Note: the PDK is modified. The flow below ran on IHP SG13G2 with a modified .lib file, in which the cells' delays, pin capacitances and power were randomly rescaled. The results are therefore not those of the original IHP SG13G2. The other PDK files (.lef, .gds, wire RC) are unchanged.

## src/rtl/frame_egress_writer.sv

```systemverilog
// frame_egress_writer: receives the switch-core frame stream, decodes the 2-byte
// routing header, replicates the body into the per-port data FIFOs and pushes one
// descriptor per stored frame into each targeted pointer FIFO.
// Optional feature macro: FRAME_DROP_CNT_EN (adds the saturating drop_cnt output).

module frame_egress_writer (
  input  logic        clk,
  input  logic        rst,
  input  logic        sof,
  input  logic        dv,
  input  logic [7:0]  data,
  input  logic [3:0]  dfifo_afull,
  input  logic [3:0]  pfifo_full,
  output logic [3:0]  dfifo_wr,
  output logic [7:0]  dfifo_din,
  output logic [3:0]  pfifo_wr,
  output logic [15:0] pfifo_din,
  output logic        bp0,
  output logic        bp1,
  output logic        bp2,
  output logic        bp3
`ifdef FRAME_DROP_CNT_EN
  ,
  output logic [15:0] drop_cnt
`endif
);

  localparam logic [1:0] S_IDLE    = 2'd0;
  localparam logic [1:0] S_HDR1    = 2'd1;
  localparam logic [1:0] S_BODY    = 2'd2;
  localparam logic [1:0] S_DISCARD = 2'd3;

  localparam logic [11:0] MaxCount = 12'hFFF;

  logic [1:0]  r_state;
  logic [3:0]  r_portmap;
  logic [3:0]  r_wmask;
  logic [11:0] r_len;
  logic [11:0] r_count;
  logic        r_ovf;      // bytes arrived after count saturated
  logic [3:0]  r_dfifo_wr;
  logic [7:0]  r_dfifo_din;
  logic [3:0]  r_pfifo_wr;
  logic [15:0] r_pfifo_din;
  logic [3:0]  r_bp;

  logic [3:0]  w_busy;
  logic        w_admit;

  assign w_busy  = dfifo_afull | pfifo_full;
  assign w_admit = (r_portmap != 4'd0) && ((r_portmap & w_busy) == 4'd0);

  // Header decode, admission, body replication and descriptor generation.
  always_ff @(posedge clk) begin
    if (rst) begin
      r_state     <= S_IDLE;
      r_portmap   <= 4'd0;
      r_wmask     <= 4'd0;
      r_len       <= 12'd0;
      r_count     <= 12'd0;
      r_ovf       <= 1'b0;
      r_dfifo_wr  <= 4'd0;
      r_dfifo_din <= 8'd0;
      r_pfifo_wr  <= 4'd0;
      r_pfifo_din <= 16'd0;
    end else begin
      r_dfifo_wr <= 4'd0;
      r_pfifo_wr <= 4'd0;
      case (r_state)
        S_IDLE: begin
          if (sof && dv) begin
            r_portmap   <= data[3:0];
            r_len[11:8] <= data[7:4];
            r_state     <= S_HDR1;
          end
        end
        S_HDR1: begin
          if (dv) begin
            r_len[7:0] <= data;
            r_count    <= 12'd0;
            r_ovf      <= 1'b0;
            if (w_admit) begin
              r_wmask <= r_portmap;
              r_state <= S_BODY;
            end else begin
              r_state <= S_DISCARD;
            end
          end else begin
            // Runt frame: header truncated, nothing written.
            r_state <= S_IDLE;
          end
        end
        S_BODY: begin
          if (dv && sof) begin
            // Missing gap: close the frame as mismatched and start the next header.
            r_pfifo_wr  <= r_wmask;
            r_pfifo_din <= {1'b1, 3'b000, r_count};
            r_portmap   <= data[3:0];
            r_len[11:8] <= data[7:4];
            r_state     <= S_HDR1;
          end else if (dv) begin
            if (r_count != MaxCount) begin
              r_dfifo_wr  <= r_wmask;
              r_dfifo_din <= data;
              r_count     <= r_count + 12'd1;
            end else begin
              r_ovf <= 1'b1;
            end
          end else begin
            r_pfifo_wr  <= r_wmask;
            r_pfifo_din <= {((r_count != r_len) | r_ovf), 3'b000, r_count};
            r_state     <= S_IDLE;
          end
        end
        S_DISCARD: begin
          if (dv && sof) begin
            r_portmap   <= data[3:0];
            r_len[11:8] <= data[7:4];
            r_state     <= S_HDR1;
          end else if (!dv) begin
            r_state <= S_IDLE;
          end
        end
        default: r_state <= S_IDLE;
      endcase
    end
  end

  // Backpressure: registered copy of the per-port FIFO congestion flags.
  always_ff @(posedge clk) begin
    if (rst) begin
      r_bp <= 4'd0;
    end else begin
      r_bp <= w_busy;
    end
  end

  assign dfifo_wr  = r_dfifo_wr;
  assign dfifo_din = r_dfifo_din;
  assign pfifo_wr  = r_pfifo_wr;
  assign pfifo_din = r_pfifo_din;
  assign bp0       = r_bp[0];
  assign bp1       = r_bp[1];
  assign bp2       = r_bp[2];
  assign bp3       = r_bp[3];

`ifdef FRAME_DROP_CNT_EN
  logic [15:0] r_drop_cnt;
  logic        w_drop;

  // A frame is dropped when a runt ends in HDR1 or a discarded frame ends.
  assign w_drop = ((r_state == S_HDR1) && !dv) ||
                  ((r_state == S_DISCARD) && (!dv || sof));

  // Saturating dropped-frame counter.
  always_ff @(posedge clk) begin
    if (rst) begin
      r_drop_cnt <= 16'd0;
    end else if (w_drop && (r_drop_cnt != 16'hFFFF)) begin
      r_drop_cnt <= r_drop_cnt + 16'd1;
    end
  end

  assign drop_cnt = r_drop_cnt;
`endif

endmodule

```

## config.mk

```make
export PLATFORM = ihp-sg13g2
export DESIGN_NAME = frame_egress_writer
export DESIGN_NICKNAME = d
export VERILOG_FILES = /design/src/rtl/frame_egress_writer.sv
export SDC_FILE = /design/constraint.sdc
export NUM_CORES = 1
export LEC_CHECK = 0
export BUFFER_PORTS_ARGS = -buffer_cell sg13g2_buf_2
export CAP_MARGIN = 20
export CORE_MARGIN = 17
export CORE_UTILIZATION = 48
export DETAILED_ROUTE_END_ITERATION = 16
export LIB_FILES = /design/modified/sg13g2_stdcell_typ_1p20V_25C.lib
export PLACE_DENSITY = 0.79
export SLEW_MARGIN = 25
export SYNTH_ARGS = -nofsm -noshare
export SYNTH_HDL_FRONTEND = slang
export SYNTH_SLANG_ARGS = --single-unit
```

## constraint.sdc

```tcl
create_clock -name clk -period 1.6 [get_ports clk]
set_input_delay 0.24 -clock clk [delete_from_list [all_inputs] [get_ports clk]]
set_output_delay 0.24 -clock clk [all_outputs]
set_load 0.01 [all_outputs]
```

## ihp-sg13g2_excerpts/config.mk

```make
# From ihp-sg13g2/config.mk (excerpt)
# A value set with ?= is a default, which the design's own settings replace.
export DONT_USE_CELLS += \
sg13g2_lgcp_1 \
sg13g2_sighold \
sg13g2_slgcp_1 \
sg13g2_dfrbp_2
export IO_PLACER_V ?= Metal2
export IO_PLACER_H ?= Metal3
export CORE_MARGIN ?= 17.5
export PLACE_DENSITY ?= 0.65
export MIN_ROUTING_LAYER    ?= Metal2
export MAX_ROUTING_LAYER    ?= Metal5
```

## ihp-sg13g2_excerpts/tech.lef

```lef
# From ihp-sg13g2/lef/sg13g2_tech.lef (excerpt)
LAYER Metal2
  TYPE ROUTING ;
  DIRECTION VERTICAL ;
  PITCH 0.48 ;
  WIDTH 0.20 ;
END Metal2
LAYER Metal3
  TYPE ROUTING ;
  DIRECTION HORIZONTAL ;
  PITCH 0.42 ;
  WIDTH 0.20 ;
END Metal3
LAYER Metal4
  TYPE ROUTING ;
  DIRECTION VERTICAL ;
  PITCH 0.48 ;
  WIDTH 0.20 ;
END Metal4
LAYER Metal5
  TYPE ROUTING ;
  DIRECTION HORIZONTAL ;
  PITCH 0.42 ;
  WIDTH 0.20 ;
END Metal5
# From ihp-sg13g2/lef/sg13g2_stdcell.lef (excerpt)
SITE CoreSite
  CLASS CORE ;
  SIZE 0.48 BY 3.78 ;
END CoreSite
```

## ihp-sg13g2_excerpts/setRC.tcl

```tcl
# From ihp-sg13g2/setRC.tcl (excerpt)
# kohm/um and pF/um, for estimates until the routed wires are extracted.
set_layer_rc -layer Metal2 -resistance 2.53519E-03 -capacitance 1.69121E-04
set_layer_rc -layer Metal3 -resistance 1.54329E-03 -capacitance 1.82832E-04
set_layer_rc -layer Metal4 -resistance 6.31424E-04 -capacitance 1.66454E-04
set_layer_rc -layer Metal5 -resistance 6.84051E-04 -capacitance 8.57431E-05
set_wire_rc -signal -resistance 2.07259E-03 -capacitance 1.73072E-04
set_wire_rc -clock -resistance 2.48603E-03 -capacitance 1.44812E-04
```

## ihp-sg13g2_excerpts/modified/cells.lib

```liberty
/* modified .lib: these are not the original PDK's values */
/* Excerpt of the modified library that the flow read. It holds, for a selection of cell families,
   the type with the most total area after synthesis (run 1). It also covers part of the worst setup
   path after layout (run 1). Some of that path's arcs have their delay table, with only the index
   points near the path's slews and loads. Further tables are examples, with their first few index
   points only. Everything else is left out. */
/* /design/modified/sg13g2_stdcell_typ_1p20V_25C.lib (modified) */
library (sg13g2_stdcell_typ_1p20V_25C) {
  delay_model : table_lookup;
  capacitive_load_unit (1,pf);
  leakage_power_unit : "1pW";
  time_unit : "1ns";
  voltage_unit : "1V";
  input_threshold_pct_fall : 50;
  input_threshold_pct_rise : 50;
  nom_voltage : 1.2;
  output_threshold_pct_fall : 50;
  output_threshold_pct_rise : 50;
  slew_lower_threshold_pct_fall : 20;
  slew_lower_threshold_pct_rise : 20;
  slew_upper_threshold_pct_fall : 80;
  slew_upper_threshold_pct_rise : 80;
  power_lut_template (POWER_7x7ds1) {
    variable_1 : input_transition_time;
    variable_2 : total_output_net_capacitance;
  }
  lu_table_template (TIMING_DELAY_7x7ds1) {
    variable_1 : input_net_transition;
    variable_2 : total_output_net_capacitance;
  }
  power_lut_template (passive_POWER_7x1ds1) {
    variable_1 : input_transition_time;
  }
  cell (sg13g2_a21oi_1) {
    area : 9.072;
    cell_leakage_power : 61.8176;
    pin (Y) {
      direction : "output";
      function : "!((A1*A2)+B1)";
      max_capacitance : 0.3;
      timing () {
        related_pin : "A2";
        timing_sense : negative_unate;
        timing_type : combinational;
        cell_rise (TIMING_DELAY_7x7ds1) {
          index_1 ("0.0186, 0.0966");
          index_2 ("0.001, 0.0234");
          values ( \
            "0.0527477, 0.178993", \
            "0.0797995, 0.210852" \
          );
        }
      }
      internal_power () {
        related_pin : "B1";
        rise_power (POWER_7x7ds1) {
          index_1 ("0.0186, 0.0966, 0.174");
          index_2 ("0.001, 0.0234, 0.039");
          values ( \
            "0.0025355, 0.00304138, 0.00299471", \
            "0.00246829, 0.00276001, 0.00281431", \
            "0.0026424, 0.00267346, 0.00274074" \
          );
        }
      }
    }
    pin (A1) {
      direction : "input";
      capacitance : 0.00334545;
      rise_capacitance : 0.00331437;
      fall_capacitance : 0.00337653;
    }
    pin (A2) {
      direction : "input";
      capacitance : 0.00338493;
      rise_capacitance : 0.00343636;
      fall_capacitance : 0.00333351;
    }
    pin (B1) {
      direction : "input";
      capacitance : 0.0031949;
      rise_capacitance : 0.00327317;
      fall_capacitance : 0.00311665;
    }
  }
  cell (sg13g2_and2_1) {
    area : 9.072;
    cell_leakage_power : 74.3094;
    pin (X) {
      direction : "output";
      function : "(A*B)";
      max_capacitance : 0.3;
      timing () {
        related_pin : "A";
        timing_sense : positive_unate;
        timing_type : combinational;
        cell_rise (TIMING_DELAY_7x7ds1) {
          index_1 ("0.0186, 0.0966");
          index_2 ("0.001, 0.0234");
          values ( \
            "0.0371266, 0.0756459", \
            "0.0551528, 0.0942172" \
          );
        }
      }
    }
    pin (A) {
      direction : "input";
      capacitance : 0.00279682;
      rise_capacitance : 0.00279881;
      fall_capacitance : 0.00279481;
    }
    pin (B) {
      direction : "input";
      capacitance : 0.00278973;
      rise_capacitance : 0.00284845;
      fall_capacitance : 0.00273101;
    }
  }
  cell (sg13g2_buf_1) {
    area : 7.2576;
    cell_leakage_power : 66.1902;
    pin (X) {
      direction : "output";
      function : "A";
      max_capacitance : 0.3;
      timing () {
        related_pin : "A";
        timing_sense : positive_unate;
        timing_type : combinational;
        cell_fall (TIMING_DELAY_7x7ds1) {
          index_1 ("0.0186, 0.0966");
          index_2 ("0.001, 0.0234, 0.039");
          values ( \
            "0.0331999, 0.0679713, 0.0899476", \
            "0.0538532, 0.0895457, 0.111564" \
          );
        }
      }
    }
    pin (A) {
      direction : "input";
      capacitance : 0.00239919;
      rise_capacitance : 0.00243029;
      fall_capacitance : 0.00236809;
    }
  }
  cell (sg13g2_dfrbpq_1) {
    area : 48.9888;
    cell_leakage_power : 342.046;
    pin (Q) {
      direction : "output";
      function : "IQ";
      max_capacitance : 0.3;
      timing () {
        related_pin : "CLK";
        timing_sense : non_unate;
        timing_type : rising_edge;
        cell_rise (TIMING_DELAY_7x7ds1) {
          index_1 ("0.0186, 0.0966");
          index_2 ("0.0234, 0.039");
          values ( \
            "0.126287, 0.150977", \
            "0.14803, 0.172786" \
          );
        }
      }
    }
    pin (CLK) {
      direction : "input";
      capacitance : 0.00329592;
      rise_capacitance : 0.00353353;
      fall_capacitance : 0.00301871;
      internal_power () {
        rise_power (passive_POWER_7x1ds1) {
          index_1 ("0.0186, 0.0966, 0.174");
          values ( \
            "0.00740136, 0.00714254, 0.00716022" \
          );
        }
      }
    }
    pin (D) {
      direction : "input";
      capacitance : 0.00168935;
      rise_capacitance : 0.00167734;
      fall_capacitance : 0.00170137;
    }
    pin (RESET_B) {
      direction : "input";
      capacitance : 0.00605313;
      rise_capacitance : 0.00606494;
      fall_capacitance : 0.00604327;
    }
    ff (IQ,IQN) {
      clear : "RESET_B'";
      clocked_on : "CLK";
      next_state : "D";
    }
  }
  cell (sg13g2_inv_1) {
    area : 5.4432;
    cell_leakage_power : 35.9118;
    pin (Y) {
      direction : "output";
      function : "!(A)";
      max_capacitance : 0.3;
      timing () {
        related_pin : "A";
        timing_sense : negative_unate;
        timing_type : combinational;
        cell_rise (TIMING_DELAY_7x7ds1) {
          index_1 ("0.0186, 0.0966");
          index_2 ("0.001, 0.0234, 0.039");
          values ( \
            "0.0129558, 0.053485, 0.0807263", \
            "0.025095, 0.0802488, 0.108575" \
          );
        }
      }
    }
    pin (A) {
      direction : "input";
      capacitance : 0.00349829;
      rise_capacitance : 0.00356142;
      fall_capacitance : 0.00343517;
    }
  }
  cell (sg13g2_nand2_1) {
    area : 7.2576;
    cell_leakage_power : 39.8103;
    pin (Y) {
      direction : "output";
      function : "!(A*B)";
      max_capacitance : 0.3;
      internal_power () {
        related_pin : "B";
        rise_power (POWER_7x7ds1) {
          index_1 ("0.0186, 0.0966");
          index_2 ("0.001, 0.0234");
          values ( \
            "0.00237851, 0.00255841", \
            "0.00219249, 0.00239242" \
          );
        }
      }
    }
    pin (A) {
      direction : "input";
      capacitance : 0.00271277;
      rise_capacitance : 0.00275198;
      fall_capacitance : 0.00267357;
    }
    pin (B) {
      direction : "input";
      capacitance : 0.00279943;
      rise_capacitance : 0.00291027;
      fall_capacitance : 0.00268859;
    }
  }
  cell (sg13g2_nand2b_1) {
    area : 9.072;
    pin (Y) {
      direction : "output";
      function : "!(!A_N*B)";
      max_capacitance : 0.3;
      timing () {
        related_pin : "A_N";
        timing_sense : positive_unate;
        timing_type : combinational;
        cell_fall (TIMING_DELAY_7x7ds1) {
          index_1 ("0.0186, 0.0966, 0.174");
          index_2 ("0.001, 0.0234");
          values ( \
            "0.0538793, 0.13647", \
            "0.081578, 0.164679", \
            "0.0987624, 0.182119" \
          );
        }
      }
    }
    pin (A_N) {
      direction : "input";
      capacitance : 0.00210765;
      rise_capacitance : 0.00213577;
      fall_capacitance : 0.00207952;
    }
    pin (B) {
      direction : "input";
      capacitance : 0.00284385;
      rise_capacitance : 0.00295509;
      fall_capacitance : 0.00273262;
    }
  }
  cell (sg13g2_nand4_1) {
    area : 10.8864;
    pin (Y) {
      direction : "output";
      function : "!(A*B*C*D)";
      max_capacitance : 0.3;
      timing () {
        related_pin : "B";
        timing_sense : negative_unate;
        timing_type : combinational;
        cell_fall (TIMING_DELAY_7x7ds1) {
          index_1 ("0.0186, 0.0966");
          index_2 ("0.0234, 0.039, 0.0648");
          values ( \
            "0.21431, 0.319518, 0.493557", \
            "0.241853, 0.347577, 0.522269" \
          );
        }
      }
    }
    pin (A) {
      direction : "input";
      capacitance : 0.00269877;
      rise_capacitance : 0.00272832;
      fall_capacitance : 0.00266921;
    }
    pin (B) {
      direction : "input";
      capacitance : 0.00282972;
      rise_capacitance : 0.00292056;
      fall_capacitance : 0.00273887;
    }
    pin (C) {
      direction : "input";
      capacitance : 0.00284733;
      rise_capacitance : 0.00295011;
      fall_capacitance : 0.00274454;
    }
    pin (D) {
      direction : "input";
      capacitance : 0.00281938;
      rise_capacitance : 0.00293399;
      fall_capacitance : 0.00270477;
    }
  }
  cell (sg13g2_nor2_1) {
    area : 7.2576;
    cell_leakage_power : 35.6571;
    pin (Y) {
      direction : "output";
      function : "!(A+B)";
      max_capacitance : 0.3;
    }
    pin (A) {
      direction : "input";
      capacitance : 0.00352719;
      rise_capacitance : 0.00349413;
      fall_capacitance : 0.00356025;
    }
    pin (B) {
      direction : "input";
      capacitance : 0.00338611;
      rise_capacitance : 0.00347161;
      fall_capacitance : 0.00330059;
    }
  }
  cell (sg13g2_nor3_2) {
    area : 16.3296;
    pin (Y) {
      direction : "output";
      function : "!(A+B+C)";
      max_capacitance : 0.6;
      timing () {
        related_pin : "C";
        timing_sense : negative_unate;
        timing_type : combinational;
        cell_fall (TIMING_DELAY_7x7ds1) {
          index_1 ("0.174, 0.3294");
          index_2 ("0.001, 0.0468");
          values ( \
            "0.046232, 0.132767", \
            "0.0575612, 0.176923" \
          );
        }
      }
    }
    pin (A) {
      direction : "input";
      capacitance : 0.00668124;
      rise_capacitance : 0.00660494;
      fall_capacitance : 0.00675755;
    }
    pin (B) {
      direction : "input";
      capacitance : 0.00667209;
      rise_capacitance : 0.00667017;
      fall_capacitance : 0.00667399;
    }
    pin (C) {
      direction : "input";
      capacitance : 0.00646335;
      rise_capacitance : 0.00666205;
      fall_capacitance : 0.00626463;
    }
  }
  cell (sg13g2_nor4_2) {
    area : 21.7728;
    pin (Y) {
      direction : "output";
      function : "!(A+B+C+D)";
      max_capacitance : 0.6;
      timing () {
        related_pin : "A";
        timing_sense : negative_unate;
        timing_type : combinational;
        cell_rise (TIMING_DELAY_7x7ds1) {
          index_1 ("0.174, 0.3294, 0.6408");
          index_2 ("0.001, 0.0468, 0.078");
          values ( \
            "0.130317, 0.366906, 0.52437", \
            "0.149546, 0.396078, 0.554057", \
            "0.171901, 0.445103, 0.608127" \
          );
        }
      }
    }
    pin (A) {
      direction : "input";
      capacitance : 0.0066803;
      rise_capacitance : 0.00660313;
      fall_capacitance : 0.00675746;
    }
    pin (B) {
      direction : "input";
      capacitance : 0.00663191;
      rise_capacitance : 0.00661178;
      fall_capacitance : 0.00665202;
    }
    pin (C) {
      direction : "input";
      capacitance : 0.00657959;
      rise_capacitance : 0.00661217;
      fall_capacitance : 0.00654701;
    }
    pin (D) {
      direction : "input";
      capacitance : 0.00641941;
      rise_capacitance : 0.00663367;
      fall_capacitance : 0.00620514;
    }
  }
  cell (sg13g2_o21ai_1) {
    area : 9.072;
    cell_leakage_power : 50.656;
    pin (Y) {
      direction : "output";
      function : "!((A1+A2)*B1)";
      max_capacitance : 0.3;
      timing () {
        related_pin : "A1";
        timing_sense : negative_unate;
        timing_type : combinational;
        cell_rise (TIMING_DELAY_7x7ds1) {
          index_1 ("0.0186, 0.0966");
          index_2 ("0.001, 0.0234");
          values ( \
            "0.0521364, 0.174429", \
            "0.0743717, 0.199705" \
          );
        }
      }
    }
    pin (A1) {
      direction : "input";
      capacitance : 0.003911;
      rise_capacitance : 0.00401845;
      fall_capacitance : 0.00380355;
    }
    pin (A2) {
      direction : "input";
      capacitance : 0.0038751;
      rise_capacitance : 0.00409195;
      fall_capacitance : 0.00365825;
    }
    pin (B1) {
      direction : "input";
      capacitance : 0.00372317;
      rise_capacitance : 0.00382756;
      fall_capacitance : 0.00361878;
    }
  }
  cell (sg13g2_or4_1) {
    area : 14.5152;
    cell_leakage_power : 49.6436;
    pin (X) {
      direction : "output";
      function : "(A+B+C+D)";
      max_capacitance : 0.3;
      timing () {
        related_pin : "A";
        timing_sense : positive_unate;
        timing_type : combinational;
        cell_rise (TIMING_DELAY_7x7ds1) {
          index_1 ("0.0186, 0.0966, 0.174");
          index_2 ("0.001, 0.0234");
          values ( \
            "0.0587685, 0.119356", \
            "0.0962481, 0.156703", \
            "0.122147, 0.183676" \
          );
        }
      }
    }
    pin (A) {
      direction : "input";
      capacitance : 0.00359711;
      rise_capacitance : 0.00361542;
      fall_capacitance : 0.00357881;
    }
    pin (B) {
      direction : "input";
      capacitance : 0.00347104;
      rise_capacitance : 0.00351983;
      fall_capacitance : 0.00342226;
    }
    pin (C) {
      direction : "input";
      capacitance : 0.0034255;
      rise_capacitance : 0.00349636;
      fall_capacitance : 0.00335465;
    }
    pin (D) {
      direction : "input";
      capacitance : 0.00331138;
      rise_capacitance : 0.00345633;
      fall_capacitance : 0.00316643;
    }
  }
  cell (sg13g2_tiehi) {
    area : 7.2576;
    cell_leakage_power : 26.7104;
    pin (L_HI) {
      direction : "output";
      function : "1";
    }
  }
  cell (sg13g2_xnor2_1) {
    area : 14.5152;
    cell_leakage_power : 114.913;
    pin (Y) {
      direction : "output";
      function : "!(A^B)";
      max_capacitance : 0.3;
      timing () {
        related_pin : "A";
        timing_sense : non_unate;
        timing_type : combinational;
        cell_rise (TIMING_DELAY_7x7ds1) {
          index_1 ("0.0186, 0.0966");
          index_2 ("0.001, 0.0234");
          values ( \
            "0.0505884, 0.173366", \
            "0.0762022, 0.203282" \
          );
        }
      }
    }
    pin (A) {
      direction : "input";
      capacitance : 0.00579044;
      rise_capacitance : 0.00582463;
      fall_capacitance : 0.00575626;
    }
    pin (B) {
      direction : "input";
      capacitance : 0.00524096;
      rise_capacitance : 0.0052629;
      fall_capacitance : 0.00521902;
    }
  }
}
```

# results with the modified .lib
# Yosys cells after proc, flatten, opt, wreduce, memory -nomap -nowiden
# Index checks and enable logic that the tools add are counted.
totals:
  reg_bits: 71
  latch_bits: 0
  mem_bits_rw: 0
  rom_bits: 0
  word_cells: 71
  n_memories: 0
op_classes:
  n_addsub: 1
  n_mul: 0
  n_div: 0
  order_cmp: 0
  n_eq_ne: 13
  n_shift: 0
  mux: 20
  bitwise: 7
  reduce_logical: 18
ops:
  columns: ["cell", "count"]
  rows:
  - ["12-bit 2-to-1 mux", 4]
  - ["16-bit 2-to-1 mux", 2]
  - ["12-bit case mux with 2 select lines", 1]
  - ["12-bit by 1-bit adder with 12-bit output (second input constant)", 1]
  - ["12-bit inequality test", 1]
  - ["12-bit inequality test (second input constant)", 1]
  - ["2-bit inequality test (second input constant)", 6]
  - ["5-bit AND reduction", 2]
  - ["2-bit 2-to-1 mux", 4]
  - ["4-bit 2-to-1 mux", 2]
  - ["2-bit AND reduction", 4]
  - ["2-bit case mux with 3 select lines", 1]
  - ["1-bit 2-to-1 mux", 5]
  - ["5-bit OR reduction", 1]
  - ["4-bit AND", 1]
  - ["2-bit == test (second input constant)", 2]
  - ["4-bit zero test", 1]
  - ["1-bit NOT", 4]
  - ["4-bit bitwise OR", 1]
  - ["4-bit AND reduction", 1]
  - ["4-bit nonzero test", 1]
  - ["2-bit OR reduction", 2]
  - ["3-bit by 2-bit inequality test with 1-bit output (second input constant)", 1]
  - ["3-bit AND reduction", 1]
  - ["8 further kinds", 9]

# Logic depth before layout (Yosys ltp)
# Gate-level depths: netlist (run 1).
logic_depth:
  ltp_word: 7
  depth_mapped: 8

# Worst setup path before layout (run 1)
# No wires, ideal clock.
synth_timing:
  path_type: "input to register"
  startpoint: "input dv"
  endpoint: "register r_count[8]"
  setup_ns: 0.071
  t_arrival_ns: 0.787
  setup_slack_ns: 0.743
  path_stages: 6
  cell_sequence: "buf_2 nand2b_1 nor3_2 buf_4 nand4_1 o21ai_1"
synth_between:
  elab_chain_len: 3
  elab_cells_between_ends: 5
synth_rtl:
  columns: ["item", "line", "rtl"]
  rows:
  - ["start: declaration", "10", "input logic dv,"]
  - ["1-bit logical AND", "94", "if (dv && sof) begin"]
  - ["2-bit inequality test (no source line)", null, null]
  - ["5-bit AND reduction (no source line) *", null, null]
  - ["end signal: assignment", "105", "r_count <= r_count + 12'd1;"]
  - ["end: declaration", "39", "logic [11:0] r_count;"]
# Mark *: on every way between the ends. The rest lies on a longest branch, timed or not.
# A chain may end at the register's enable or synchronous reset.

# Worst setup path after layout (run 1)
layout_timing:
  startpoint: "register r_count[1]"
  endpoint: "register r_dfifo_din[4], in the netlist dfifo_din[4]"
layout_between:
  elab_chain_len: 2
layout_rtl:
  columns: ["item", "line", "rtl"]
  rows:
  - ["12-bit inequality test", "102", "if (r_count != MaxCount) begin"]
  - ["4-bit AND reduction (no source line)", null, null]
  - ["end signal: assignment", "104", "r_dfifo_din <= data;"]
  - ["end: declaration", "42", "logic [7:0] r_dfifo_din;"]
# Every way passes these cells.

# Use of the excerpt's cells after synthesis (run 1)
synth_cell_usage:
  columns: ["lib_cell", "count", "total_area_um2"]
  rows:
  - ["dfrbpq_1", 68, 3331.2]
  - ["nand2_1", 77, 558.8]
  - ["a21oi_1", 48, 435.5]
  - ["nor2_1", 22, 159.7]
  - ["xnor2_1", 11, 159.7]
  - ["nand2b_1", 17, 154.2]
  - ["o21ai_1", 16, 145.2]
  - ["buf_1", 14, 101.6]
  - ["and2_1", 9, 81.6]
  - ["inv_1", 12, 65.3]
  - ["nand4_1", 5, 54.4]
  - ["nor3_2", 3, 49.0]
  - ["nor4_2", 1, 21.8]
  - ["or4_1", 1, 14.5]
  - ["tiehi", 1, 7.3]
  - ["other types (18)", 46, 524.2]
  - ["all cells", 351, 5864.0]

# Slew, load and delay along the final worst setup path (run 1)
# Extracted parasitics: loads include the wires, and delays are computed at the effective capacitance, not at the whole load.
layout_path_start:
  path_type: "register to register"
  launch_clock_arrival_ns: 0.2023
layout_path_arcs:
  columns: ["lib_cell", "pins", "edge_in_out", "input_wire_delay_ns", "in_slew_ns", "load_cap_pF", "cell_delay_ns"]
  rows:
  - ["dfrbpq_1", "CLK -> Q", "rise -> rise", 0.0000, 0.0215, 0.0362, 0.1473]
  - ["nand4_1", "B -> Y", "rise -> fall", 0.0002, 0.0866, 0.0298, 0.2816]
  - ["nor4_2", "A -> Y", "fall -> rise", 0.0005, 0.2981, 0.0194, 0.2438]
  - ["nor3_2", "C -> Y", "rise -> fall", 0.0002, 0.1907, 0.0189, 0.0824]
  - ["buf_1", "A -> X", "fall -> fall", 0.0005, 0.0575, 0.0239, 0.0793]
  - ["buf_1", "A -> X", "fall -> fall", 0.0002, 0.0507, 0.0223, 0.0749]
  - ["nand2b_1", "A_N -> Y", "fall -> fall", 0.0003, 0.0487, 0.0064, 0.0844]
  - ["a21oi_1", "A2 -> Y", "fall -> rise", 0.0001, 0.0434, 0.0039, 0.0779]
layout_capture:
  t_arrival_ns: 1.2759
  required_ns: 1.7249
  setup_slack_ns: 0.4491

# results with the modified .lib
==> out/qor.yml, run 1 <==
grt_usage_pct: 7.457
ys_warn_count: 1
period_needed_ns: 1.151
cts-htree-levels: 4
via_per_inst: 5.384
synth_common_cells: "nand2_1 (77), dfrbpq_1 (68), a21oi_1 (48)"
finalHoldViolCount: 0
setup_tns_ns: 0
synth_top_cell_area_share_pct: 56.81
worstPathMaxFanout: 8
start_util_pct: 50.41
final_util_pct: 61.98
cts_tree: "done"
status: "complete, but fails checks"
cts_resized: 0
synth_area_leaders: "dfrbpq_1 (57%), nand2_1 (9.5%), a21oi_1 (7.4%), nor2_1 (2.7%), xnor2_1 (2.7%)"
metal3_length_um: 4358
clk_pin_slew_ns: 0.02
tightest_slew_ns: 0.2981
finClkSkew_ns: 0.005776
drcViolationCount: 0
rsz0062_at_grt: "no"
wl_per_cell_um: 21.75
wl_metal4_um: 454
final_area_um2: 7210
ios: 56
ant_nets: 0
firstDrtPassIters: 4
cp.arrival_ns: 1.28
final_nets: 508
synth_cell_types: 33
die_h_um: 144.5
drt-total-wl_um: 10830
antenna_found_initial: 0
clockBufferDepth: 2
clk_latency_ns: 0.20
required_ns: 1.72
syn_to_final_growth_pct: 22.96
postCtsSetupRepairBufs: 0
io_buffers: 52
maxSlewHeadroom_pct: 88.11
violations: "fanout limit"
p_per_area_nw_per_um2: 444.6
synth.most_common_cell: "nand2_1"
p_leak_nw: 149.9
yosys_register_bits: 68
ctsHoldBuffers: 0
dieArea_um2: 20890
setup_violations: 0
grt_overflow: 0
die_w_um: 144.5
hpwl_um: 8464
n_antenna_cell: 0
grt_max_degree: 17
reg2reg_setup_slack_ns: 0.45
p_total_w: 0.003206
grt_pass1_wl_um: 17530
hold_ws_ns: 0.1581
core_um2: 11630
clock-root-buffer: "buf_4"
avgSynthCellArea_um2: 16.71
gp_routability_congestion: 0.4939
yosysSeqAreaShare_pct: 56.81
nWellTaps: 0
placed_area_um2: 6753
fill_cells: 646
peakVddDrop_mv: 3.646
synth_cells: 351
metal2_length_um: 6017
drv_fanout: 1
cts_buffers: 17
placementRows: 28
startpoint_type: "flip-flop"
cap_violations: 0
drtIter0Drc: 179
syn_area_um2: 5864
yosysTopAreaCell: "dfrbpq_1"
cts_sinks: 68
crit_type: "reg -> reg"
timing.fmax_mhz: 868.9
drive_gt1_share_pct: 16.06
hold_path_class: "reg -> reg"
dr_total_vias: 2681
synthFlopType: "dfrbpq_1"
slew_violations: 0
critPathCaptureType: "flip-flop"
finalCritPeriodShare_pct: 71.93
grt_pass1_vias: 2737
[layout by cell type (no fill, tap or decap)]
cell type and count:
nor2_1 22, and4_1 1, and2_1 9, nand3_1 9, nand4_1 5, tiehi 68, a21oi_2 3, nor4_2 1
nand2_1 77, nor2b_1 3, nor3_2 3, buf_1 16, or2_2 1, dfrbpq_1 68, or4_1 1, a221oi_1 1
nand2b_2 1, nand2b_1 17, xnor2_1 11, a22oi_1 4, inv_1 24, nor2_2 1, buf_2 52, tielo 3
o21ai_1 16, buf_8 16, or2_1 1, buf_4 1, nand2_2 1, and3_1 2, a21oi_1 48, nor3_1 11
a21o_1 1
[layout make-up]
cell class                      count  area, µm²  area share [%]
Sequential cell                    68       3331           46.20
Multi-Input combinational cell    250       2253           31.25
Timing Repair Buffer               68      587.9           8.153
Tie cell                           71      515.3           7.146
Clock buffer                       17      391.9           5.435
Clock inverter                     12      65.32          0.9059
Inverter                           12      65.32          0.9059
[cell families (layout without fill, tap and decap cells)]
kind of cell / after synthesis / in the layout / share of synthesized area (%)
buf+inv: 31 / 109 / 4.517
xor+xnor: 11 / 11 / 2.723
simple gates: 166 / 166 / 23.86
flops: 68 / 68 / 56.81
compound gates: 73 / 73 / 11.85
other cells: 2 / 71 / 0.2475
[critical path, stage by stage, from the launching register on]
cell	delay (ns)
dfrbpq_1	0.15
nand4_1	0.28
nor4_2	0.24
nor3_2	0.08
buf_1	0.08
buf_1	0.07
nand2b_1	0.08
a21oi_1	0.08
[per-layer routing]
layer	vias to the layer above	share of wire (%)	GRT usage (%)
Metal1	1428	-	-
Metal2	1182	56	20.35
Metal3	71	40	10.58
Metal4	0	4.2	0.1534
Metal5	-	0	0
[final timing paths]
| kind | from | depth (start not counted) | end |
|---|---|---|---|
| max | r_count[1]$_SDFFE_PP0P_ | 7 | dfifo_din[4]$_SDFFE_PP0P_ |
| min reg2reg | r_wmask[1]$_SDFFE_PP0P_ | 1 | dfifo_wr[1]$_SDFF_PP0_ |
| min | r_wmask[1]$_SDFFE_PP0P_ | 1 | dfifo_wr[1]$_SDFF_PP0_ |
| max reg2reg | r_count[1]$_SDFFE_PP0P_ | 7 | dfifo_din[4]$_SDFFE_PP0P_ |
[flip-flops by register name, indices dropped and copies added (netlist names)]
name and cells:
r_portmap 4, r_wmask 4, r_state 2, r_bp 4
dfifo_wr 4, dfifo_din 8, r_ovf 1, r_count 12
pfifo_din 13, pfifo_wr 4, r_len 12
[metrics by stage]
stage,setup WS (ns),instances
after floorplan,0.7427,420
after CTS,0.4572,498
after detailed placement,0.4662,469
after global placement,0.5141,469
final,0.4491,498
after global routing,0.3235,498
[power breakdown]
part	internal (W)	switching [W]
sequential	0.00157	0.0000121
combinational	0.0000571	0.000103
clock	0.000935	0.000529
Note: power is estimated with default switching activity, not from simulation.
==> run 2: changes to the inputs <==
--- a/config.mk
+++ b/config.mk
@@ -5,6 +5,7 @@
 export SDC_FILE = /design/constraint.sdc
 export NUM_CORES = 1
 export LEC_CHECK = 0
+export ABC_AREA = 1
 export BUFFER_PORTS_ARGS = -buffer_cell sg13g2_buf_2
 export CAP_MARGIN = 20
 export CORE_MARGIN = 17
==> constraint.sdc (replaced) <==
create_clock -name clk -period 1.1 [get_ports clk]
set_input_delay 0.165 -clock clk [delete_from_list [all_inputs] [get_ports clk]]
set_output_delay 0.165 -clock clk [all_outputs]
set_load 0.01 [all_outputs]
# results with the modified .lib
==> run 2 against run 1 <==
Compared with the run above:
- the flow still finishes with violations (fanout limit)
- setup slack lost 0.30 ns
- global-route usage is essentially flat
- first-iteration DRC count grew 23%
- worst hold slack lost 0.066 ns
- area after synthesis shrank 1.9%
- design area grew 0.45%
- largest power group unchanged
- highest routed layer unchanged
==> out/qor.yml, run 2 <==
slew_violations: 0  # unchanged
cts_sinks: 68  # unchanged
dr.max_layer_used: "Metal4"  # unchanged
period_needed_ns: 0.9466  # was 1.151 ns
hpwl_um: 8344  # was 8464 µm
dr_total_vias: 2715  # was 2,681
min_path_cells: 2  # was 1
finClkSkew_ns: 0.003132  # was 0.005776 ns
dieArea_um2: 20590  # was 20,890 µm²
synth_top_cell_area_share_pct: 57.90  # was 56.81%
die_h_um: 143.5  # was 144.5 µm
cp.arrival_ns: 1.08  # was 1.28 ns
gp_routability_congestion: 0.4631  # was 0.4939
yosysSeqAreaShare_pct: 57.90  # was 56.81%
wl_per_cell_um: 20.68  # was 21.75 µm
hold_ws_ns: 0.09166  # was 0.1581 ns
fin_ws_ns: 0.1534  # was 0.4491 ns
multi_input_area_um2: 2043  # was 2253 µm²
cap_violations: 0  # unchanged
drive_gt1_share_pct: 15.76  # was 16.06%
ant_nets: 0  # unchanged
grt_max_degree: 17  # unchanged
antenna_found_initial: 0  # unchanged
tightest_slew_ns: 0.2576  # was 0.2981 ns
ys_warn_count: 1  # unchanged
firstDrtPassIters: 4  # unchanged
syn_area_um2: 5753  # was 5864 µm²
metal3_length_um: 4200  # was 4358 µm
whs_endpoint: "r_state[1]$_SDFFE_PP0P_"  # was dfifo_wr[1]$_SDFF_PP0_
clock-root-buffer: "buf_4"  # unchanged
p_leak_nw: 150.8  # was 149.9 nW
setup_violations: 0  # unchanged
rsz0062_at_grt: "no"  # unchanged
nWellTaps: 0  # unchanged
synth_area_leaders: "dfrbpq_1 (58%), o21ai_1 (7.4%), a21oi_1 (5.5%), nand2_1 (4.9%), inv_1 (4.3%)"  # was dfrbpq_1 (57%), nand2_1 (9.5%), a21oi_1 (7.4%), nor2_1 (2.7%), xnor2_1 (2.7%)
ff2ff_path_depth: 11  # was 7
synth_cell_types: 27  # was 33
core_um2: 11530  # was 11,630 µm²
grt_overflow: 0  # unchanged
layout_common_cells: "dfrbpq_1 (68), tiehi (68), inv_1 (57), buf_2 (55), o21ai_1 (47)"  # was nand2_1 (77), dfrbpq_1 (68), tiehi (68), buf_2 (52), a21oi_1 (48)
r2r_start: "r_count[1]$_SDFFE_PP0P_"  # unchanged
synthFlopType: "dfrbpq_1"  # unchanged
setup_tns_ns: 0  # unchanged
synth.most_common_cell: "dfrbpq_1"  # was nand2_1
drtIter0Drc: 220  # was 179
io_buffers: 52  # unchanged
register_area_um2: 3331  # unchanged
critPathCaptureType: "flip-flop"  # unchanged
avgSynthCellArea_um2: 16.16  # was 16.71 µm²
crit_type: "reg -> reg"  # unchanged
yosysTopAreaCell: "dfrbpq_1"  # unchanged
required_ns: 1.24  # was 1.72 ns
n_antenna_cell: 0  # unchanged
fill_cells: 599  # was 646
grt_usage_pct: 7.473  # was 7.457%
p_total_w: 0.004904  # was 0.003206 W
clk_pin_slew_ns: 0.02  # about the same
violations: "fanout limit"  # unchanged
hold_start: "rst"  # was r_wmask[1]$_SDFFE_PP0P_
die_w_um: 143.5  # was 144.5 µm
drv_fanout: 1  # unchanged
cts_tree: "done"  # unchanged
final_nets: 524  # was 508
metal2_length_um: 5992  # was 6017 µm
finalCritPeriodShare_pct: 86.06  # was 71.93%
largest_reg_flops: 13  # unchanged
cts-htree-levels: 4  # unchanged
drcViolationCount: 0  # unchanged
synth_common_cells: "dfrbpq_1 (68), o21ai_1 (47), inv_1 (45)"  # was nand2_1 (77), dfrbpq_1 (68), a21oi_1 (48)
placementRows: 28  # unchanged
r2r-end: "r_count[3]$_SDFFE_PP0P_"  # was dfifo_din[4]$_SDFFE_PP0P_
hold_path_class: "in -> reg"  # was reg -> reg
cts_buffers: 17  # unchanged
clockBufferDepth: 2  # unchanged
startpoint_type: "flip-flop"  # unchanged
final_area_um2: 7243  # was 7210 µm²
grt_pass1_wl_um: 16940  # was 17,530 µm
timing.fmax_mhz: 1056  # was 868.9 MHz
ios: 56  # unchanged
maxSlewHeadroom_pct: 89.73  # was 88.11%
cts_resized: 0  # unchanged
grt_pass1_vias: 2727  # was 2,737
clk_latency_ns: 0.20  # about the same
syn_to_final_growth_pct: 25.89  # was 22.96%
placed_area_um2: 6771  # was 6753 µm²
peakVddDrop_mv: 14.51  # was 3.646 mV
p_per_area_nw_per_um2: 677.1  # was 444.6 nW/µm²
reg2reg_setup_slack_ns: 0.15  # was 0.45 ns
status: "complete, but fails checks"  # unchanged
start_util_pct: 49.89  # was 50.41%
finalHoldViolCount: 0  # unchanged
synth_cells: 356  # was 351
drt-total-wl_um: 10630  # was 10,830 µm
dp_slack_ns: 0.1277  # was 0.4662 ns
via_per_inst: 5.282  # was 5.384
wl_metal4_um: 435  # was 454 µm
worstPathMaxFanout: 8  # unchanged
yosys_register_bits: 68  # unchanged
## run 2: worst max path at each step
stage,start,to
3_5_place_dp,dv,r_count[3]$_SDFFE_PP0P_
5_1_grt,r_count[1]$_SDFFE_PP0P_,r_count[3]$_SDFFE_PP0P_
6_report,r_count[1]$_SDFFE_PP0P_,r_count[3]$_SDFFE_PP0P_
2_1_floorplan,r_count[2]$_SDFFE_PP0P_,r_count[8]$_SDFFE_PP0P_
3_3_place_gp,dv,r_count[4]$_SDFFE_PP0P_
4_1_cts,r_count[1]$_SDFFE_PP0P_,r_count[2]$_SDFFE_PP0P_
## run 2: logic make-up after synthesis
kind of cell	count (synthesis)	share of synthesized area [%]
xor+xnor	5	1.261
simple gates	131	19.74
buf+inv	61	6.339
other cells	2	0.2523
flops	68	57.90
compound gates	89	14.50
## run 2: what timing repair did
item,4_1_cts,5_1_grt
hold buffers,0,0
setup buffers,0,2
setup endpoints to repair,0,2
## run 2: worst max-delay path: stages (launching register included)
cell and delay (ns):
dfrbpq_1 0.12, and3_1 0.08, and3_1 0.07, and3_1 0.07, and3_2 0.08, nand4_1 0.10
nand2_1 0.06, nand2_2 0.05, buf_1 0.07, and2_1 0.09, nand2_1 0.05, and3_1 0.06
## run 2: final cells by class
cell class	instances	share of cell area [%]
flip-flops and latches	68	45.99
multi-input cells	225	28.21
repair buffers	76	8.993
tie cells	71	7.114
clock buffers	17	5.411
inverters	45	3.382
clock inverters	12	0.9018
## run 2: report_power, final
| part | switching, W | internal [W] | total, W |
|---|---|---|---|
| combinational | 0.000247 | 0.000146 | 0.000393 |
| clock | 0.000765 | 0.00136 | 0.00212 |
| sequential | 0.0000490 | 0.00234 | 0.00239 |
## run 2: routing by layer
layer | vias to the layer above | track usage (%)
Metal1 | 1468 | -
Metal2 | 1175 | 20.03
Metal3 | 72 | 10.83
Metal4 | 0 | 0.1136
Metal5 | - | 0
## run 2: stage by stage
step / cells / utilization, %
global placement: 483 / 58.72
detailed placement: 483 / 58.72
CTS: 512 / 62.68
floorplan: 425 / -
global route: 514 / 62.81
finish: 514 / 62.81
==> run 3: changes to the inputs <==
--- a/config.mk
+++ b/config.mk
@@ -10,9 +10,11 @@
 export CAP_MARGIN = 20
 export CORE_MARGIN = 17
 export CORE_UTILIZATION = 48
+export CTS_CLUSTER_SIZE = 6
 export DETAILED_ROUTE_END_ITERATION = 16
 export LIB_FILES = /design/modified/sg13g2_stdcell_typ_1p20V_25C.lib
-export PLACE_DENSITY = 0.79
+export MAX_ROUTING_LAYER = Metal4
+export PLACE_DENSITY = 0.71
 export SLEW_MARGIN = 25
 export SYNTH_ARGS = -nofsm -noshare
 export SYNTH_HDL_FRONTEND = slang
# results with the modified .lib
==> run 3 against run 2 <==
Compared with the run above:
- the flow still finishes with violations (fanout limit)
- combinational power shrank 2%
- via count decreased by 3.1%
- final cell count fell by 0.58%
- critical endpoint is now r_count[6]$_SDFFE_PP0P_
==> out/qor.yml, run 3 (same netlist as run 2, synthesis figures left out) <==
status: "complete, but fails checks"  # unchanged
violations: "fanout limit"  # unchanged
tightest_slew_ns: 0.2297  # was 0.2576 ns
rsz0062_at_grt: "no"  # unchanged
ff2ff_path_depth: 12  # was 11
p_int_w: 0.003840  # was 0.003842 W
hold_start: "rst"  # unchanged
wl_metal4_um: 210  # was 435 µm
p_leak_nw: 150.4  # was 150.8 nW
via_per_inst: 5.151  # was 5.282
drive_gt1_share_pct: 15.66  # was 15.76%
grt_pass1_vias: 2742  # was 2,727
drtIter0Drc: 112  # was 220
start_util_pct: 49.89  # unchanged
dieArea_um2: 20590  # unchanged
ant_nets: 0  # unchanged
p_total_w: 0.004918  # was 0.004904 W
clock-root-buffer: "buf_4"  # unchanged
setup_tns_ns: 0  # unchanged
reg2reg_setup_slack_ns: 0.11  # was 0.15 ns
min_path_cells: 2  # unchanged
cts-htree-levels: 4  # unchanged
grt_pass1_wl_um: 16930  # was 16,940 µm
pwr-share-clk_pct: 43.6  # was 43.3%
required_ns: 1.24  # about the same
maxSlewHeadroom_pct: 90.84  # was 89.73%
finalCritPeriodShare_pct: 89.88  # was 86.06%
cts_sinks: 68  # unchanged
drv_fanout: 1  # unchanged
setup_violations: 0  # unchanged
grt_overflow: 0  # unchanged
io_buffers: 52  # unchanged
peakVddDrop_mv: 11.47  # was 14.51 mV
antenna_found_initial: 0  # unchanged
timing.fmax_mhz: 1011  # was 1056 MHz
metal3_length_um: 4469  # was 4200 µm
swShare_pct: 21.92  # was 21.65%
finClkSkew_ns: 0.006511  # was 0.003132 ns
grt_max_degree: 17  # unchanged
core_um2: 11530  # unchanged
firstDrtPassIters: 4  # unchanged
cap_violations: 0  # unchanged
n_antenna_cell: 0  # unchanged
cts_resized: 0  # unchanged
p_per_area_nw_per_um2: 681.3  # was 677.1 nW/µm²
p_seq_share_pct: 48.5  # was 48.7%
final_area_um2: 7220  # was 7243 µm²
ios: 56  # unchanged
final_nets: 521  # was 524
r2r_start: "r_count[1]$_SDFFE_PP0P_"  # unchanged
cp.arrival_ns: 1.13  # was 1.08 ns
cts_tree: "done"  # unchanged
critPathCaptureType: "flip-flop"  # unchanged
startpoint: "r_count[1]$_SDFFE_PP0P_"  # unchanged
slew_violations: 0  # unchanged
die_w_um: 143.5  # unchanged
worstPathMaxFanout: 8  # unchanged
die_h_um: 143.5  # unchanged
syn_to_final_growth_pct: 25.48  # was 25.89%
fill_cells: 610  # was 599
startpoint_type: "flip-flop"  # unchanged
grt_usage_pct: 10.30  # was 7.473%
hpwl_um: 8266  # was 8344 µm
drt-total-wl_um: 10580  # was 10,630 µm
crit_type: "reg -> reg"  # unchanged
nWellTaps: 0  # unchanged
p_comb_share_pct: 7.8  # was 8.0%
finalHoldViolCount: 0  # unchanged
cts_buffers: 17  # unchanged
placementRows: 28  # unchanged
placed_area_um2: 6748  # was 6771 µm²
clk_pin_slew_ns: 0.02  # about the same
hold_path_class: "in -> reg"  # unchanged
switchingPower_w: 0.001078  # was 0.001062 W
largest_reg_flops: 13  # unchanged
dr_total_vias: 2632  # was 2,715
layout_common_cells: "dfrbpq_1 (68), tiehi (68), inv_1 (57), buf_2 (54), o21ai_1 (47)"  # was dfrbpq_1 (68), tiehi (68), inv_1 (57), buf_2 (55), o21ai_1 (47)
wl_per_cell_um: 20.70  # was 20.68 µm
drcViolationCount: 0  # unchanged
gp_routability_congestion: 0.5705  # was 0.4631
final_util_pct: 62.60  # was 62.81%
clk_latency_ns: 0.21  # was 0.20 ns
clockBufferDepth: 2  # unchanged
metal2_length_um: 5899  # was 5992 µm
period_needed_ns: 0.9887  # was 0.9466 ns
run 3: through the flow:
step                std cells  worst slack (ns)  hold WS, ns
finish                    511            0.1113      0.06613
global route              511           0.03657      0.04476
CTS                       509           0.05586      0.05851
detailed placement        480           0.07481       0.1759
global placement          480            0.1551       0.1726
floorplan                 425            0.2523       0.1650
run 3: worst paths after layout:
check / end
max reg2reg: r_count[6]$_SDFFE_PP0P_
max: r_count[6]$_SDFFE_PP0P_
min reg2reg: pfifo_wr[2]$_SDFF_PP0_
min: r_state[1]$_SDFFE_PP0P_
run 3: power by group through the flow:
stage	combinational (W)	sequential [W]	clock [W]
finish	0.000386	0.00239	0.00214
floorplan	0.000258	0.00239	0
detailed placement	0.000376	0.00240	0
global placement	0.000368	0.00240	0
global route	0.000436	0.00240	0.00228
CTS	0.000380	0.00239	0.00218
run 3: critical path, cell delays in order, from the launching register on:
cell	delay [ns]
dfrbpq_1	0.12
and3_1	0.08
and3_1	0.07
and3_1	0.07
and3_2	0.08
nand4_1	0.07
buf_1	0.07
nand2_1	0.04
nand2_2	0.08
nand2_2	0.04
buf_1	0.10
nand2_1	0.07
and3_1	0.05
run 3: layer usage:
metal / vias up / part of all wire [%] / track usage, %
Metal5: - / 0 / -
Metal4: 0 / 2.0 / 0
Metal3: 51 / 42 / 11.24
Metal2: 1125 / 56 / 19.37
Metal1: 1456 / - / -
run 3: timing repair:
action,in CTS,in global routing
setup buffers,0,2
hold buffers,0,0
endpoints found under the setup margin,0,9
run 3: layout make-up:
cell class                      instances  area (µm²)  share of cell area, %
Clock inverter                         12       65.32                 0.9047
Sequential cell                        68        3331                  46.14
Timing Repair Buffer                   73       627.8                  8.696
Multi-Input combinational cell        225        2043                  28.30
Inverter                               45       244.9                  3.393
Clock buffer                           17       391.9                  5.428
Tie cell                               71       515.3                  7.137
